[config.mk]
export PLATFORM = ihp-sg13g2
export DESIGN_NAME = packet_assembler
export DESIGN_NICKNAME = d
export VERILOG_FILES = /design/src/rtl/hdmi_packet_pkg.sv /design/src/rtl/bch_ecc_lane.sv /design/src/rtl/packet_assembler.sv
export SDC_FILE = /design/constraint.sdc
export NUM_CORES = 1
export LEC_CHECK = 0
export BUFFER_PORTS_ARGS = -buffer_cell sg13g2_buf_2
export CORE_ASPECT_RATIO = 0.8
export CORE_MARGIN = 25
export CORE_UTILIZATION = 52
export CTS_CLUSTER_SIZE = 6
export DETAILED_ROUTE_END_ITERATION = 7
export PLACE_DENSITY = 0.79
export SYNTH_ARGS = -nofsm -noshare
export SYNTH_HDL_FRONTEND = slang
export SYNTH_HIERARCHICAL = 1
export SYNTH_SLANG_ARGS = --single-unit
export TNS_END_PERCENT = 1
[constraint.sdc]
create_clock -name clk_pixel -period 4.41 [get_ports clk_pixel]
set_clock_uncertainty 0.05 [all_clocks]
set_input_delay 0.2205 -clock clk_pixel [delete_from_list [all_inputs] [get_ports clk_pixel]]
set_output_delay 0.2205 -clock clk_pixel [all_outputs]
set_load 0.005 [all_outputs]
[src/rtl/hdmi_packet_pkg.sv]
// ---------------------------------------------------------------------------
// hdmi_packet_pkg
//   Shared constants, types and the BCH step function for HDMI data-island
//   packets. Imported by packet_assembler, bch_ecc_lane and packet_picker.
//
//   Contents:
//     PACKET_LEN          pixels per packet (32)
//     HEADER_BITS         header payload bits (24)
//     SUB_BITS            subpacket payload bits (56)
//     SUB_COUNT           subpackets per packet (4)
//     BCH_POLY            reflected BCH generator (8'h83)
//     subpacket_array_t   4 x 56-bit subpacket bundle
//     next_ecc()          one serial LFSR step of the BCH parity
// ---------------------------------------------------------------------------
package hdmi_packet_pkg;

    localparam int PACKET_LEN  = 32;
    localparam int HEADER_BITS = 24;
    localparam int SUB_BITS    = 56;
    localparam int SUB_COUNT   = 4;
    localparam int ECC_BITS    = 8;

    localparam logic [ECC_BITS-1:0] BCH_POLY = 8'h83;

    // Counter values where each lane switches from payload to parity.
    localparam logic [4:0] HEADER_PARITY_START = 5'd24;
    localparam logic [4:0] SUB_PARITY_START    = 5'd28;
    localparam logic [4:0] LAST_PIXEL          = 5'(PACKET_LEN - 1);

    typedef logic [SUB_COUNT-1:0][SUB_BITS-1:0] subpacket_array_t;

    // Serial BCH step: shift right, fold the polynomial back in when the
    // outgoing bit disagrees with the incoming data bit.
    function automatic logic [ECC_BITS-1:0] next_ecc(
        input logic [ECC_BITS-1:0] ecc,
        input logic                data_bit
    );
        next_ecc = {1'b0, ecc[ECC_BITS-1:1]} ^ ((ecc[0] ^ data_bit) ? BCH_POLY : 8'h00);
    endfunction

endpackage

[src/rtl/bch_ecc_lane.sv]
// ---------------------------------------------------------------------------
// bch_ecc_lane
//   Accumulates the BCH parity of one packet lane, BITS_PER_CYCLE data bits
//   per advancing cycle (bit 0 is processed first).
//
//   Ports:
//     clk        pixel clock
//     reset      asynchronous, active-high reset
//     clear      use a zero seed this cycle instead of the stored parity;
//                with advance low the register is zeroed
//     advance    step the LFSR with data_bits; when low (and clear low)
//                the parity holds
//     data_bits  payload bits for this cycle
//     ecc        current accumulated parity
// ---------------------------------------------------------------------------
module bch_ecc_lane
    import hdmi_packet_pkg::*;
#(
    parameter int BITS_PER_CYCLE = 1
) (
    input  logic                      clk,
    input  logic                      reset,
    input  logic                      clear,
    input  logic                      advance,
    input  logic [BITS_PER_CYCLE-1:0] data_bits,
    output logic [ECC_BITS-1:0]       ecc
);

    logic [ECC_BITS-1:0] r_ecc;
    logic [ECC_BITS-1:0] w_stepped;

    // NOTE: blocking assignments here chain the steps within one cycle; the
    // register below uses non-blocking so all lanes update together.
    always_comb begin
        w_stepped = clear ? '0 : r_ecc;
        for (int i = 0; i < BITS_PER_CYCLE; i++) begin
            w_stepped = next_ecc(w_stepped, data_bits[i]);
        end
    end

    always_ff @(posedge clk or posedge reset) begin
        if (reset) begin
            r_ecc <= '0;
        end else if (advance) begin
            r_ecc <= w_stepped;
        end else if (clear) begin
            r_ecc <= '0;
        end
    end

    assign ecc = r_ecc;

endmodule

[src/rtl/packet_assembler.sv]
// ---------------------------------------------------------------------------
// packet_assembler
//   Serialises one 32-pixel HDMI data-island packet per period: header lane
//   on bit 0, subpacket even/odd bits on [4:1]/[8:5], each lane followed by
//   its BCH parity (LSB first). Output is registered one pixel behind the
//   counter.
//
//   Ports:
//     clk_pixel             pixel clock
//     reset                 asynchronous, active-high reset
//     data_island_next      one cycle before data_island_period first rises
//     data_island_period    high for every data-island pixel
//     header                HB2:HB1:HB0 from packet_picker
//     sub                   subpackets 0..3 from packet_picker
//     packet_enable         picker may select the next packet (combinational)
//     packet_pixel_counter  position within the current packet
//     packet_data           9-bit data-island word for the TERC4 encoders
// ---------------------------------------------------------------------------
module packet_assembler
    import hdmi_packet_pkg::*;
(
    input  logic                                  clk_pixel,
    input  logic                                  reset,
    input  logic                                  data_island_next,
    input  logic                                  data_island_period,
    input  logic [HEADER_BITS-1:0]                header,
    input  logic [SUB_COUNT-1:0][SUB_BITS-1:0]    sub,
    output logic                                  packet_enable,
    output logic [4:0]                            packet_pixel_counter,
    output logic [8:0]                            packet_data
);

    logic [4:0]             r_counter;
    logic [HEADER_BITS-1:0] r_header;
    subpacket_array_t       r_sub;
    logic [8:0]             r_packet_data;

    logic                   w_first;
    logic                   w_header_payload;
    logic                   w_sub_payload;
    logic                   w_ecc_clear;
    logic [HEADER_BITS-1:0] w_header;
    subpacket_array_t       w_sub;
    logic [8:0]             w_data;

    // Payload widened to a power of two so the counter can index it over its
    // full range; the padding is never selected.
    logic [31:0]                  w_header_ext;
    logic [SUB_COUNT-1:0][63:0]   w_sub_ext;

    logic [ECC_BITS-1:0]                 w_header_ecc;
    logic [SUB_COUNT-1:0][ECC_BITS-1:0]  w_sub_ecc;

    assign w_first          = (r_counter == 5'd0);
    assign w_header_payload = (r_counter < HEADER_PARITY_START);
    assign w_sub_payload    = (r_counter < SUB_PARITY_START);

    // Pixel 0 uses the picker's outputs directly; the hold registers take
    // over for the rest of the packet so the picker is free to move on.
    assign w_header     = w_first ? header : r_header;
    assign w_sub        = w_first ? sub    : r_sub;
    assign w_header_ext = {8'h00, w_header};

    // Zero seed at the start of every packet and while idle or aborted.
    assign w_ecc_clear = !data_island_period || w_first;

    bch_ecc_lane #(
        .BITS_PER_CYCLE (1)
    ) u_header_ecc (
        .clk       (clk_pixel),
        .reset     (reset),
        .clear     (w_ecc_clear),
        .advance   (data_island_period && w_header_payload),
        .data_bits (w_header_ext[r_counter]),
        .ecc       (w_header_ecc)
    );

    for (genvar i = 0; i < SUB_COUNT; i++) begin : g_sub_lane
        assign w_sub_ext[i] = {8'h00, w_sub[i]};

        bch_ecc_lane #(
            .BITS_PER_CYCLE (2)
        ) u_sub_ecc (
            .clk       (clk_pixel),
            .reset     (reset),
            .clear     (w_ecc_clear),
            .advance   (data_island_period && w_sub_payload),
            .data_bits ({w_sub_ext[i][{r_counter, 1'b1}], w_sub_ext[i][{r_counter, 1'b0}]}),
            .ecc       (w_sub_ecc[i])
        );
    end

    // NOTE: every output of this block gets a default first, so no path can
    // leave a bit unassigned and infer a latch.
    always_comb begin
        w_data = '0;
        // Parity phase indexes: header k-24 is counter[2:0], sub k-28 is
        // counter[1:0] (two bits per pixel).
        w_data[0] = w_header_payload ? w_header_ext[r_counter]
                                     : w_header_ecc[r_counter[2:0]];
        for (int i = 0; i < SUB_COUNT; i++) begin
            w_data[1 + i] = w_sub_payload ? w_sub_ext[i][{r_counter, 1'b0}]
                                          : w_sub_ecc[i][{r_counter[1:0], 1'b0}];
            w_data[5 + i] = w_sub_payload ? w_sub_ext[i][{r_counter, 1'b1}]
                                          : w_sub_ecc[i][{r_counter[1:0], 1'b1}];
        end
    end

    // NOTE: the header/subpacket hold registers are reset too, so a packet
    // started straight after reset never serialises stale contents.
    always_ff @(posedge clk_pixel or posedge reset) begin
        if (reset) begin
            r_counter     <= '0;
            r_header      <= '0;
            r_sub         <= '0;
            r_packet_data <= '0;
        end else if (data_island_period) begin
            r_counter     <= r_counter + 5'd1;
            r_packet_data <= w_data;
            if (w_first) begin
                r_header <= header;
                r_sub    <= sub;
            end
        end else begin
            // Idle or aborted: nothing partial ever reaches the encoders.
            r_counter     <= '0;
            r_packet_data <= '0;
        end
    end

    // Period takes precedence over the early warning, so an overlapping
    // data_island_next only matters when the period is low.
    assign packet_enable = (data_island_next && !data_island_period)
                         || (data_island_period && (r_counter == LAST_PIXEL));

    assign packet_pixel_counter = r_counter;
    assign packet_data          = r_packet_data;

endmodule

**Word level (Yosys, flattened, before mapping)**

Index checks and enable logic that the tools add are counted.

- Output and inout port bits: 15
- Input port bits: 252
- Flip-flop bits (word level): 302

- Multiplexer cells: 68
- $lt $le $gt $ge: 8
- Reduce and logical (&&, ||, !) cells: 8
- Eq/ne operators: 1
- $add $sub $neg: 1
- Bitwise logic cells: 18

Operators by type and width:

| cell | count |
|---|---|
| 224-bit two-way mux | 1 |
| 8-bit two-way mux | 19 |
| 7-bit by 8-bit bitwise XOR with 8-bit output | 9 |
| 1-bit binary-select mux with 5-bit select | 9 |
| 1-bit two-way mux | 27 |
| 24-bit two-way mux | 1 |
| 1-bit binary-select mux with 2-bit select | 8 |
| 6-bit by 7-bit < comparator with 1-bit output (second input constant) | 2 |
| 3-bit by 4-bit < comparator with 1-bit output (second input constant) | 3 |
| 5-bit < comparator (second input constant) | 2 |
| 9-bit two-way mux | 1 |
| 1-bit bitwise XOR | 9 |
| 5-bit by 6-bit < comparator with 1-bit output (second input constant) | 1 |
| 5-bit by 1-bit adder with 5-bit output (second input constant) | 1 |
| 5-bit == test (second input constant) | 1 |
| 5-bit logical NOT | 1 |
| 5-bit two-way mux | 1 |
| 1-bit logical AND | 4 |
| 1-bit binary-select mux with 3-bit select | 1 |
| 1-bit logical OR | 2 |
| 1-bit logical NOT | 1 |

**Depth between registers and ports, before layout**

Gate-level depths: netlist of the first run.

- Depth in word-level cells: 11
- Gate-level depth with buffers: 13
- Depth with buffers taken out: 10

**Modules after synthesis**

The synthesis of the first run kept the hierarchy.

By module, submodules not included:

| module | area each (um^2) | times used | sequential area each (um^2) | cells an instance |
|---|---|---|---|---|
| packet_assembler | 23621.3 | 1 | 12737.1 | 1019 |
| bch_ecc_lane at g_sub_lane[0].u_sub_ecc ... | 823.6 | 4 | 391.9 | 53 |
| bch_ecc_lane at u_header_ecc | 783.7 | 1 | 391.9 | 46 |

**Worst setup path after synthesis of the first run**

Ideal clock, no wire load.

- Path type: reg2reg
- From: reg r_counter[4], in the netlist packet_pixel_counter[4]
- To: reg g_sub_lane[0].u_sub_ecc.r_ecc[1]
- Setup time: 0.123 ns
- Clock period less this slack: 1.837 ns
- Path slack: 2.573 ns
- Stages on the path, launching flop included: 12
- Data arrival time: 1.663 ns
- Required time: 4.237 ns
- Cell sequence: dfrbpq_1 > buf_4 > nor3_2 > buf_8 > mux2_1 > mux4_1 > a221oi_1 > nand2b_1 > xnor2_1 > mux2_1 > a22oi_1 > o21ai_1

- Longest elaborated chain between the ends: 11

RTL lines:

| what | line | text |
|---|---|---|
| start: declaration | packet_assembler.sv:33 | `logic [4:0] r_counter;` |
| start signal: assignment | packet_assembler.sv:118 | `r_counter <= r_counter + 5'd1;` |
| 5-bit logical NOT | packet_assembler.sv:54 | `assign w_first = (r_counter == 5'd0);` |
| 224-bit two-way mux | -- |  |
| 1-bit binary-select mux with 5-bit select | packet_assembler.sv:88 | `.data_bits ({w_sub_ext[i][{r_counter, 1'b1}], w_sub_ext[i][{r_counter, 1'b0}]}),` |
| 1-bit two-way mux (not written as such) | packet_assembler.sv:88 |  |
| 1-bit bitwise XOR | hdmi_packet_pkg.sv:38 | `next_ecc = {1'b0, ecc[ECC_BITS-1:1]} ^ ((ecc[0] ^ data_bit) ? BCH_POLY : 8'h00);` |
| 8-bit two-way mux | hdmi_packet_pkg.sv:38 |  |
| 7-bit by 8-bit bitwise XOR with 8-bit output | hdmi_packet_pkg.sv:38 |  |
| 1-bit bitwise XOR | hdmi_packet_pkg.sv:38 |  |
| 8-bit two-way mux | hdmi_packet_pkg.sv:38 |  |
| 7-bit by 8-bit bitwise XOR with 8-bit output | hdmi_packet_pkg.sv:38 |  |
| 8-bit two-way mux (*) | bch_ecc_lane.sv:44 | `end else if (advance) begin` |
| end signal: assignment | bch_ecc_lane.sv:45 | `r_ecc <= w_stepped;` |
| end: declaration | bch_ecc_lane.sv:29 | `logic [ECC_BITS-1:0] r_ecc;` |

Mark *: on every way between the ends. The rest lies on a longest branch, timed or not. The select of a mux whose other input is x is not followed.
A chain may end at the register's enable or synchronous reset.

**Final worst setup path of the first run**

- From: reg r_counter[1], in the netlist packet_pixel_counter[1]
- To: reg g_sub_lane[0].u_sub_ecc.r_ecc[1]

The elaborated chain is that of the path after synthesis.

==> summary.txt, run 1 <==
Status
  • Status: complete, no violations

Global routing
  • First-pass GRT wire length: about 95 mm
  • Grt ovf: 0
  • Gr usage total: 0.105
  • Vias in the first global route: 12,300
  • Initial antenna violation count: 0
  • Largest net degree at the start of global routing: 9

Route
  • DRC viols: 0
  • Final ANT Viol Nets: 0
  • Number of DRC markers in iteration 0: 680
  • Vias: approximately 12,000
  • Vias per inst: 6.84
  • Drt wl/cell: about 38 um
  • DR pass1 iterations: 5
  • Routed WL: ~64 mm

Placement
  • Buffers on Ports: around 270
  • Pre-CTS setup slack: 1780 ps
  • Routability cong.: 0.584
  • Dpl cells: 1,617
  • Placed Area: 0.0302 sq mm
  • Hpwl dp: roughly 51 mm

Clock tree
  • Clk root buf: buf_8
  • Post-CTS setup buffer count: 0
  • Clk buf depth: 3
  • Total CTS buffers: 59
  • CTS tree: done
  • H-tree levels: 3
  • CTS Sinks: 300
  • Worst-Skew Late Latency: roughly 330 ps
  • Clk slew on worst S/H paths: ~30 ps

Logic synthesis
  • Net Count, Synth: roughly 1,500
  • Synthesized area: roughly 0.028 sq mm
  • Mapped Cells: between 1,000 and 1,500
  • Seq cells post-synth: 300
  • Synth warn: 8
  • Syn avg cell area: between 20 and 25 sq um
  • Register area share after synthesis: 0.531
  • Cell variety after synth: 37

Final layout
  • Most common cell after layout, fill and taps aside: mux2_1
  • Fin nets: around 1,900
  • Layout Cells excl Fill: approximately 1,700
  • Final core utilization: 0.631
  • Layout fillers: about 2,400
  • ANT cells: 0
  • Final instance area: between 0.03 and 0.04 sq mm
  • Commonest non-fill, non-tap cells in the layout: mux2_1 (333), dfrbpq_1 (300), buf_2 (267), buf_1 (163), nand2_1 (97)
  • Share of layout cells above drive strength 1: 0.208
  • Area Growth Syn to Fin: 19.6%

Pwr
  • Peak supply drop: ~6.7 mV
  • Overall power: around 8.6 mW
  • P_leak: between 1000 and 1500 nW
  • Cell Pwr Density: around 260 mW/mm^2

Critical path
  • Critical path origin: packet_pixel_counter[1]$_DFF_PP0_
  • Most common cell on crit path: buf_1
  • WP data required: 4550 ps
  • Worst setup SP type: flip-flop
  • Critical path fanouts, max: 8
  • Worst reg2reg startpoint: packet_pixel_counter[1]$_DFF_PP0_
  • Critical path's slowest cell: buf_1
  • CP arrival: 2880 ps
  • R2R cell count: 13
  • R2r setup slk: 1670 ps
  • R2r endpoint: g_sub_lane[0].u_sub_ecc/ecc[1]$_DFF_PP0_
  • Setup crit end kind: flip-flop
  • Slowest stage delay, CP: about 300 ps
  • CP Class: reg2reg
  • Worst path cell trace: buf_1 -> buf_1 -> buf_1 -> buf_1 -> mux2_1 -> a21oi_1 -> a221oi_1 -> a221oi_1 -> nand2b_1 -> xnor2_1 -> mux2_1 -> a22oi_1 -> o21ai_1

Timing
  • Fin Setup TNS: 0 ps
  • Max-fanout violation count: 0
  • RSZ-0062 raised after global routing: false
  • Final setup viols: 0
  • WHS: 28.9 ps
  • Fmax: between 300 and 400 MHz
  • Slew headroom: 0.771
  • Fin crit period: around 2700 ps
  • Tcrit/Tclk final: 0.620
  • Final WS setup: between 1500 and 2000 ps
  • Max-slew violation count: 0
  • Worst-margin pin slew: roughly 570 ps
  • Final Hold Vio Count: 0

Die
  • Tap cells: 0
  • Die area: a little under 0.08 sq mm
  • Row Count: 54
  • Die Y-Extent: approximately 260 um
  • Initial Utilization: 0.527
  • Ports: between 200 and 300
  • Overall die width: 308 um
  • Total core area: around 0.053 sq mm

Hold path
  • Hold Crit Class: in2reg
  • Hold Startpoint: sub[74]
  • Hold Path End: r_sub[74]$_DFFE_PP0P_
  • WHS Path Cells: 2

Run
  • Max cap viols: 0
-- sequential cells by signal, summed over array words and instances (netlist names) --
name / count
r_sub: 222
g_sub_lane.u_sub_ecc/ecc: 32
r_header: 24
packet_data: 9
u_header_ecc/ecc: 8
packet_pixel_counter: 5
-- cell type report --
| class | count | area [sq um] | share of cell area |
|---|---|---|---|
| Sequential cell | 300 | 14700 | 0.444 |
| Multi-Input combinational cell | 851 | 11700 | 0.354 |
| Timing Repair Buffer | 439 | 3750 | 0.113 |
| Clock buffer | 65 | 2750 | 0.0831 |
| Inverter | 36 | 220 | 0.00663 |
-- worst max-delay path by stage --
stage / endpoint / slack [ps]
after floorplan: packet_data[0]$_DFF_PP0_ / 1710
after global placement: g_sub_lane[3].u_sub_ecc/ecc[1]$_DFF_PP0_ / 1870
after detailed placement: g_sub_lane[0].u_sub_ecc/ecc[1]$_DFF_PP0_ / 1780
after CTS: g_sub_lane[0].u_sub_ecc/ecc[1]$_DFF_PP0_ / 1740
after global routing: g_sub_lane[1].u_sub_ecc/ecc[1]$_DFF_PP0_ / 1570
final: g_sub_lane[0].u_sub_ecc/ecc[1]$_DFF_PP0_ / 1670
-- Yosys cell counts --
cell type / count / area [sq um]
nor2_1: 44 / 319
buf_4: 20 / 290
and3_1: 3 / 38.1
nand4_1: 5 / 54.4
a21oi_1: 55 / 499
buf_8: 12 / 283
or2_1: 7 / 63.5
o21ai_1: 66 / 599
inv_1: 30 / 163
and2_1: 16 / 145
nor3_2: 1 / 16.3
mux4_1: 24 / 914
a22oi_1: 23 / 250
nand2_1: 97 / 704
a221oi_1: 37 / 537
nor2_2: 3 / 32.7
xor2_1: 16 / 232
buf_2: 43 / 390
inv_8: 1 / 18.1
buf_1: 15 / 109
nor3_1: 18 / 163
nand3b_1: 2 / 25.4
mux2_1: 333 / 6040
and4_1: 1 / 14.5
nor4_2: 3 / 65.3
nand3_1: 36 / 327
nor2b_2: 5 / 63.5
or4_1: 2 / 29.0
inv_2: 5 / 36.3
nand2_2: 1 / 10.9
xnor2_1: 9 / 131
or3_1: 2 / 25.4
nand2b_1: 17 / 154
dfrbpq_1: 300 / 14700
a21o_1: 4 / 50.8
nor2b_1: 12 / 109
nor4_1: 9 / 98.0
-- critical path: cells and delay by family, from the launching register on --
kind,cells,cell delay (ps)
mux,2,400
simple gates,1,210
buf+inv,4,960
xor+xnor,1,160
flops,1,270
compound gates,5,540
-- report_power, final --
part | internal [mW] | switching (mW)
Clock | 1.98 | 0.894
Sequential | 4.39 | 0.243
Combinational | 0.647 | 0.481
-- repair_timing --
item,CTS,global route
gates resized for setup,0,0
hold buffers,0,9
hold endpoints to repair,0,9
-- kinds of logic (layout without fill, tap and decap cells) --
| logic type | after synthesis | count (layout) | synth area share |
|---|---|---|---|
| AND/OR/NAND/NOR | 284 | 284 | 0.0888 |
| buffers and inverters | 126 | 540 | 0.0466 |
| XOR/XNOR | 25 | 25 | 0.0131 |
| multiplexers | 357 | 357 | 0.251 |
| AO/OA/AOI/OAI | 185 | 185 | 0.0699 |
| flip-flops | 300 | 300 | 0.531 |
-- layer usage --
metal / track usage / part of all wire / vias to the layer above / wire (um)
Metal5: 0 / 0.00023 / - / 15
Metal2: 0.250 / 0.51 / 5547 / 32600
Metal1: - / - / 5689 / -
Metal3: 0.173 / 0.46 / 329 / 29700
Metal4: 0.00327 / 0.031 / 2 / 2010
Note: power is estimated with default switching activity, not from simulation.
==> run 2: changes to the inputs <==
Settings changed: ABC_AREA from default to 1, CORE_UTILIZATION 52 to 59, PLACE_DENSITY 0.79 to 0.83.
Clock period 4.41 ns to 2.8 ns, I/O delays scaled along.
==> run 2 against run 1 <==
  * Die area grew 6.4%
  * Synthesized cell count rose by 93%
  * Non-clock buffer count up 171
  * Clock-buffer cell count unchanged
  * Register-to-register slack got worse by 1500 ps
  * Total power up 58%
  * Clock power up 59%
  * Routed wire length is 33% higher
  * Maximum frequency grew 5.6%
  * Utilization increased by 6.3 points
  * Sequential share of layout area decreased by 6.7 points
  * Final cell count increased by 75%
  * Critical path type unchanged
==> summary.txt, run 2 <==
Logic synthesis
  • Net Count, Synth: 2,716
  • Cell variety after synth: 30
  • Mapped Cells: between 2,000 and 2,500
  • Synthesized area: 0.0339 sq mm
  • Yosys top cell area share: 0.436
  • Synth top area cells: dfrbpq_1 (44%), nor2_1 (8.3%), nand2_1 (7.6%)
  • Synth warn: 8
  • Top_reg_cell synth: dfrbpq_1
  • Seq cells post-synth: a little over 300
  • Syn avg cell area: approximately 14 sq um
  • Leading area contributor after synthesis: dfrbpq_1
  • Most common cell in the netlist: nor2_1
  • Register area share after synthesis: 0.436
  • Most frequent cells after synthesis: nor2_1 (387), nand2_1 (357), dfrbpq_1 (302)

Placement
  • Buffers on Ports: between 200 and 300
  • Hpwl dp: between 60 and 70 mm
  • Routability cong.: ~0.57

Pwr
  • P_int: ~11 mW
  • Sequential Power Share: 0.500
  • P_leak: about 1400 nW
  • Overall power: 13.7 mW
  • Cell Pwr Density: between 300 and 400 mW/mm^2
  • Clock network power share: 0.334
  • Comb pwr share: 0.165
  • Net Sw Frac: 0.224
  • Peak supply drop: 9.74 mV
  • Sw power: approximately 3 mW

Final layout
  • ANT cells: 0
  • Largest register by flop count: r_sub
  • Commonest non-fill, non-tap cells in the layout: nor2_1 (387), nand2_1 (355), buf_1 (303), dfrbpq_1 (302), buf_2 (280)
  • Fin nets: 3,209
  • Final core utilization: 0.694
  • Max FFs per register: between 200 and 250
  • Area Growth Syn to Fin: 15.8%
  • Most common cell after layout, fill and taps aside: nor2_1
  • Share of layout cells above drive strength 1: 0.139

Die
  • Die area: between 0.08 and 0.09 sq mm
  • Row Count: 56
  • Initial Utilization: 0.599
  • Die Y-Extent: between 200 and 300 um
  • Tap cells: 0
  • Ports: about 270
  • Total core area: around 0.057 sq mm
  • Overall die width: around 320 um

Critical path
  • R2r setup slk: roughly 210 ps
  • Critical path fanouts, max: 8
  • Critical path's slowest cell: dfrbpq_1
  • R2R cell count: 19
  • Worst reg2reg startpoint: packet_pixel_counter[4]$_DFF_PP0_
  • Slowest stage delay, CP: about 220 ps
  • CP Class: reg2reg
  • Worst path cell trace: nor3_2 -> nand2_2 -> buf_4 -> buf_1 -> buf_1 -> buf_1 -> o21ai_1 -> inv_1 -> a21oi_1 -> nor2b_1 -> nor2_1 -> nor2b_2 -> or2_1 -> nand3_1 -> nand2_2 -> nand2_1 -> nand3_1 -> nand2_1 -> nand2_1
  • Setup crit end kind: flip-flop
  • CP arrival: 2760 ps
  • R2r endpoint: g_sub_lane[2].u_sub_ecc/ecc[1]$_DFF_PP0_
  • Worst setup SP type: flip-flop
  • WP data required: just under 3000 ps
  • Critical path origin: packet_pixel_counter[4]$_DFF_PP0_

Clock tree
  • Clk buf depth: 3
  • Clk root buf: buf_8
  • Worst-Skew Late Latency: about 340 ps
  • CTS Sinks: around 300
  • H-tree levels: 3
  • Total CTS buffers: 60
  • Clk slew on worst S/H paths: roughly 20 ps
  • CTS tree: done

Timing
  • Max-fanout violation count: 0
  • Max-slew violation count: 0
  • Fin crit period: about 2600 ps
  • RSZ-0062 raised after global routing: false
  • Worst-margin pin slew: approximately 630 ps
  • Tcrit/Tclk final: 0.925
  • Final Hold Vio Count: 0
  • Slew headroom: 0.749
  • Fin Setup TNS: 0 ps
  • Final setup viols: 0
  • Fmax: between 300 and 400 MHz

Global routing
  • Grt ovf: 0
  • First-pass GRT wire length: between 100 and 150 mm
  • Largest net degree at the start of global routing: 9
  • Gr usage total: 0.129
  • Initial antenna violation count: 0
  • Vias in the first global route: around 18,000

Route
  • Number of DRC markers in iteration 0: about 1,400
  • DRC viols: 0
  • Drt wl/cell: between 20 and 30 um
  • Vias per inst: ~6.4
  • Routed WL: 85.3 mm
  • DR pass1 iterations: 5
  • Uppermost layer routed: Metal5
  • Metal2 Wirelength: just over 40 mm
  • Metal3 WL: between 30 and 40 mm
  • Metal4 WL: around 5.7 mm
  • Final ANT Viol Nets: 0
  • Vias: 18,900

Run
  • Max cap viols: 0

Hold path
  • Hold Crit Class: in2reg
  • WHS Path Cells: 3
  • Hold Startpoint: sub[133]
  • Hold Path End: r_sub[133]$_DFFE_PP0P_

Status
  • Status: complete, no violations
-- run 2: cells by family (layout without fill, tap and decap cells) --
family	count (synthesis)	in the layout	share of synthesized area
buf+inv	378	875	0.110
simple gates	1264	1264	0.310
flops	302	302	0.436
compound gates	512	512	0.140
xor+xnor	8	8	0.00343
-- run 2: worst max path at each step --
stage / slack (ps) / depth (start not counted) / endpoint
finish: 210 / 19 / g_sub_lane[2].u_sub_ecc/ecc[1]$_DFF_PP0_
global route: 20 / 22 / g_sub_lane[3].u_sub_ecc/ecc[1]$_DFF_PP0_
CTS: 110 / 20 / g_sub_lane[3].u_sub_ecc/ecc[1]$_DFF_PP0_
detailed placement: 140 / 20 / g_sub_lane[3].u_sub_ecc/ecc[1]$_DFF_PP0_
global placement: 220 / 20 / g_sub_lane[1].u_sub_ecc/ecc[1]$_DFF_PP0_
floorplan: 160 / 1 / packet_data[0]$_DFF_PP0_
-- run 2: timing repair --
item	in CTS	in global routing
hold buffers	22	2
endpoints found under the setup margin	0	12
resized for setup	0	2
endpoints found under the hold margin	22	2
setup buffers	0	6
-- run 2: layout make-up --
type | count | area, sq um
clock buffer | 65 | 2750
clock inverter | 1 | 10.9
fill | 2696 | 17300
inverter | 199 | 1160
multi-input combinational | 1784 | 15400
sequential | 302 | 14800
timing repair buffer | 610 | 5180
-- run 2: per-stage QoR --
stage / hold slack, ps / instances / setup WS, ps / area [sq um]
after floorplan: 222 / 2464 / 163 / 33900
after global placement: 231 / 2864 / 217 / 36100
after detailed placement: 235 / 2865 / 135 / 36100
after CTS: 0.0691 / 2953 / 114 / 39200
after global routing: 5.79 / 2961 / 18.7 / 39300
final: 20.8 / 2961 / 210 / 39300
-- run 2: power groups by stage --
stage	Sequential [mW]	Clock (mW)	Combinational (mW)
finish	6.84	4.57	2.26
floorplan	6.84	0	1.69
detailed placement	6.88	0	2.16
global placement	6.85	0	2.06
global route	6.88	4.73	2.51
CTS	6.84	4.56	2.20
-- run 2: metal layers --
metal,global-route usage,up-vias
Metal1,-,9261
Metal2,0.312,8716
Metal3,0.210,910
Metal4,0.00688,19
Metal5,0,-
-- run 2: critical path: cells and delay by family (launching register included) --
family / cells / cell delay (ps)
and+or+nand+nor: 12 / 1310
buffers and inverters: 5 / 660
AOI/OAI and AO/OA: 2 / 240
DFF: 1 / 220
==> run 3: changes to the inputs <==
Settings changed: CORE_ASPECT_RATIO 0.8 to default, CORE_UTILIZATION 59 to 37, PLACE_DENSITY 0.83 to default.
Clock period 2.8 ns to 3.3 ns, I/O delays scaled along.
==> run 3 against run 2 <==
  * Combinational power down 16%
  * Sequential share of layout area is 0.38 points higher
  * Utilization is 26 points lower
  * Total power fell by 13%
  * Final cell count is 1.6% lower
  * Routed wire length is 5.4% higher
  * Register-to-register slack better by 270 ps
==> summary.txt, run 3 (same netlist as run 2, synthesis figures left out) <==
Die
  • Tap cells: 0
  • Total core area: 0.0902 sq mm
  • Overall die width: 353 um
  • Row Count: slightly below 80
  • Ports: between 200 and 300
  • Die area: between 0.1 and 0.15 sq mm
  • Initial Utilization: 0.376
  • Die Y-Extent: 353 um

Hold path
  • Hold Path End: r_sub[45]$_DFFE_PP0P_
  • Hold Startpoint: sub[45]
  • Hold Crit Class: in2reg
  • WHS Path Cells: 3

Final layout
  • Share of layout cells above drive strength 1: 0.138
  • ANT cells: 0
  • Fin nets: between 3,000 and 4,000
  • Largest register by flop count: r_sub
  • Commonest non-fill, non-tap cells in the layout: nor2_1 (387), nand2_1 (357), dfrbpq_1 (302), buf_1 (285), buf_2 (274)
  • Area Growth Syn to Fin: 14.7%
  • Most common cell after layout, fill and taps aside: nor2_1
  • Final core utilization: 0.431
  • Final instance area: 0.0389 sq mm
  • Max FFs per register: 224

Route
  • Number of DRC markers in iteration 0: about 1,100
  • Vias per inst: about 6.1
  • DR pass1 iterations: 8
  • Vias: between 15,000 and 20,000
  • Final ANT Viol Nets: 0
  • Routed WL: roughly 90 mm
  • DRC viols: 0
  • Drt wl/cell: a little over 30 um

Critical path
  • Critical path fanouts, max: 8
  • CP Class: reg2reg
  • Slowest stage delay, CP: ~220 ps
  • Critical path's slowest cell: dfrbpq_1
  • CP top delay family: simple AND/OR/NAND/NOR gates
  • R2r setup slk: ~480 ps
  • CP arrival: roughly 2900 ps
  • Worst reg2reg startpoint: packet_pixel_counter[0]$_DFF_PP0_
  • Worst path cell trace: nor2_2 -> buf_1 -> buf_1 -> buf_1 -> buf_1 -> buf_1 -> nand3b_1 -> nand3_1 -> nand2_1 -> nor2_1 -> nor2_1 -> nor2_1 -> nand2_1 -> nand2_1 -> nand2_2 -> nand3_1 -> nand2_2 -> nand2_1 -> nand3_1 -> nand2_1 -> nand2_1
  • R2R cell count: 21
  • WP data required: about 3400 ps
  • R2r endpoint: g_sub_lane[0].u_sub_ecc/ecc[1]$_DFF_PP0_
  • Most common cell on crit path: nand2_1
  • Setup crit end kind: flip-flop
  • Worst setup SP type: flip-flop
  • Crit path buf inv count: 5

Clock tree
  • Clk root buf: buf_16
  • CTS tree: done
  • Clk buf depth: 3
  • CTS Sinks: ~300
  • Cts hold-fix bufs: 0
  • H-tree levels: 3
  • Clk slew on worst S/H paths: roughly 20 ps
  • Worst-Skew Late Latency: just under 300 ps
  • Post-CTS sizing: 0
  • Total CTS buffers: 60
  • Post-CTS setup buffer count: 0

Pwr
  • Peak supply drop: 10.7 mV
  • Clock network power share: 0.351
  • P_int: between 9 and 10 mW
  • P_leak: 3410 nW
  • Net Sw Frac: 0.225
  • Sequential Power Share: 0.490
  • Comb pwr share: 0.160
  • Sw power: 2.66 mW
  • Cell Pwr Density: roughly 300 mW/mm^2

Timing
  • RSZ-0062 raised after global routing: false
  • Final WS setup: 479 ps
  • Max-fanout violation count: 0
  • Fin Setup TNS: 0 ps
  • Fmax: 354 MHz
  • Fin crit period: between 2000 and 3000 ps
  • Worst-margin pin slew: ~710 ps
  • Final setup viols: 0
  • Slew headroom: 0.717
  • Max-slew violation count: 0
  • Tcrit/Tclk final: 0.855
  • Final Hold Vio Count: 0

Status
  • Status: complete, no violations

Global routing
  • Vias in the first global route: 18,300
  • First-pass GRT wire length: 132 mm
  • Largest net degree at the start of global routing: 9
  • Initial antenna violation count: 0
  • Grt ovf: 0
  • Gr usage total: 0.0923

Placement
  • Hpwl dp: approximately 73 mm
  • Buffers on Ports: 266
  • Pre-CTS setup slack: approximately 500 ps
  • Routability cong.: just under 0.6
  • Placed Area: about 0.036 sq mm

Run
  • Max cap viols: 0
-- run 3: tightest hold or removal path: cells and delay by family --
family,cells,cell delay [ps]
AOI/OAI and AO/OA,2,130
buffers and inverters,1,50
-- run 3: how the worst max path moves through the flow --
stage	startpoint	to	slack (ps)	cells after the start
after floorplan	reset	packet_data[0]$_DFF_PP0_	640	1
after global placement	packet_pixel_counter[1]$_DFF_PP0_	g_sub_lane[0].u_sub_ecc/ecc[1]$_DFF_PP0_	530	21
after detailed placement	packet_pixel_counter[1]$_DFF_PP0_	g_sub_lane[0].u_sub_ecc/ecc[1]$_DFF_PP0_	510	21
after CTS	packet_pixel_counter[1]$_DFF_PP0_	g_sub_lane[0].u_sub_ecc/ecc[1]$_DFF_PP0_	500	21
after global routing	packet_pixel_counter[0]$_DFF_PP0_	g_sub_lane[0].u_sub_ecc/ecc[1]$_DFF_PP0_	220	21
final	packet_pixel_counter[0]$_DFF_PP0_	g_sub_lane[0].u_sub_ecc/ecc[1]$_DFF_PP0_	480	21
-- run 3: final cells by class --
type | count | area (sq um)
clock buffers | 65 | 2950
clock inverters | 1 | 10.9
fillers | 5664 | 51300
inverters | 199 | 1160
multi-input cells | 1784 | 15400
flip-flops and latches | 302 | 14800
repair buffers | 562 | 4610
-- run 3: through the flow --
step           instances  power, mW  hold slack (ps)
2_1_floorplan       2464       7.24              222
3_3_place_gp        2847       7.63              231
3_5_place_dp        2847       7.70              235
4_1_cts             2913       11.8             36.9
5_1_grt             2913       12.3             40.4
6_report            2913       11.9             85.2
-- run 3: power groups by stage --
stage / clock network (mW) / registers [mW] / logic [mW]
after floorplan: 0 / 5.81 / 1.43
after global placement: 0 / 5.82 / 1.81
after detailed placement: 0 / 5.83 / 1.86
after CTS: 4.17 / 5.80 / 1.88
after global routing: 4.32 / 5.84 / 2.12
final: 4.16 / 5.80 / 1.90
-- run 3: per-layer routing --
metal | vias to the layer above | routed length, um | global-route usage | part of all wire
Metal3 | 333 | 48800 | 0.180 | 0.54
Metal1 | 9153 | - | - | -
Metal4 | 2 | 1880 | 0.00109 | 0.021
Metal2 | 8251 | 39100 | 0.187 | 0.43
Metal5 | - | 155 | 0.000552 | 0.0017
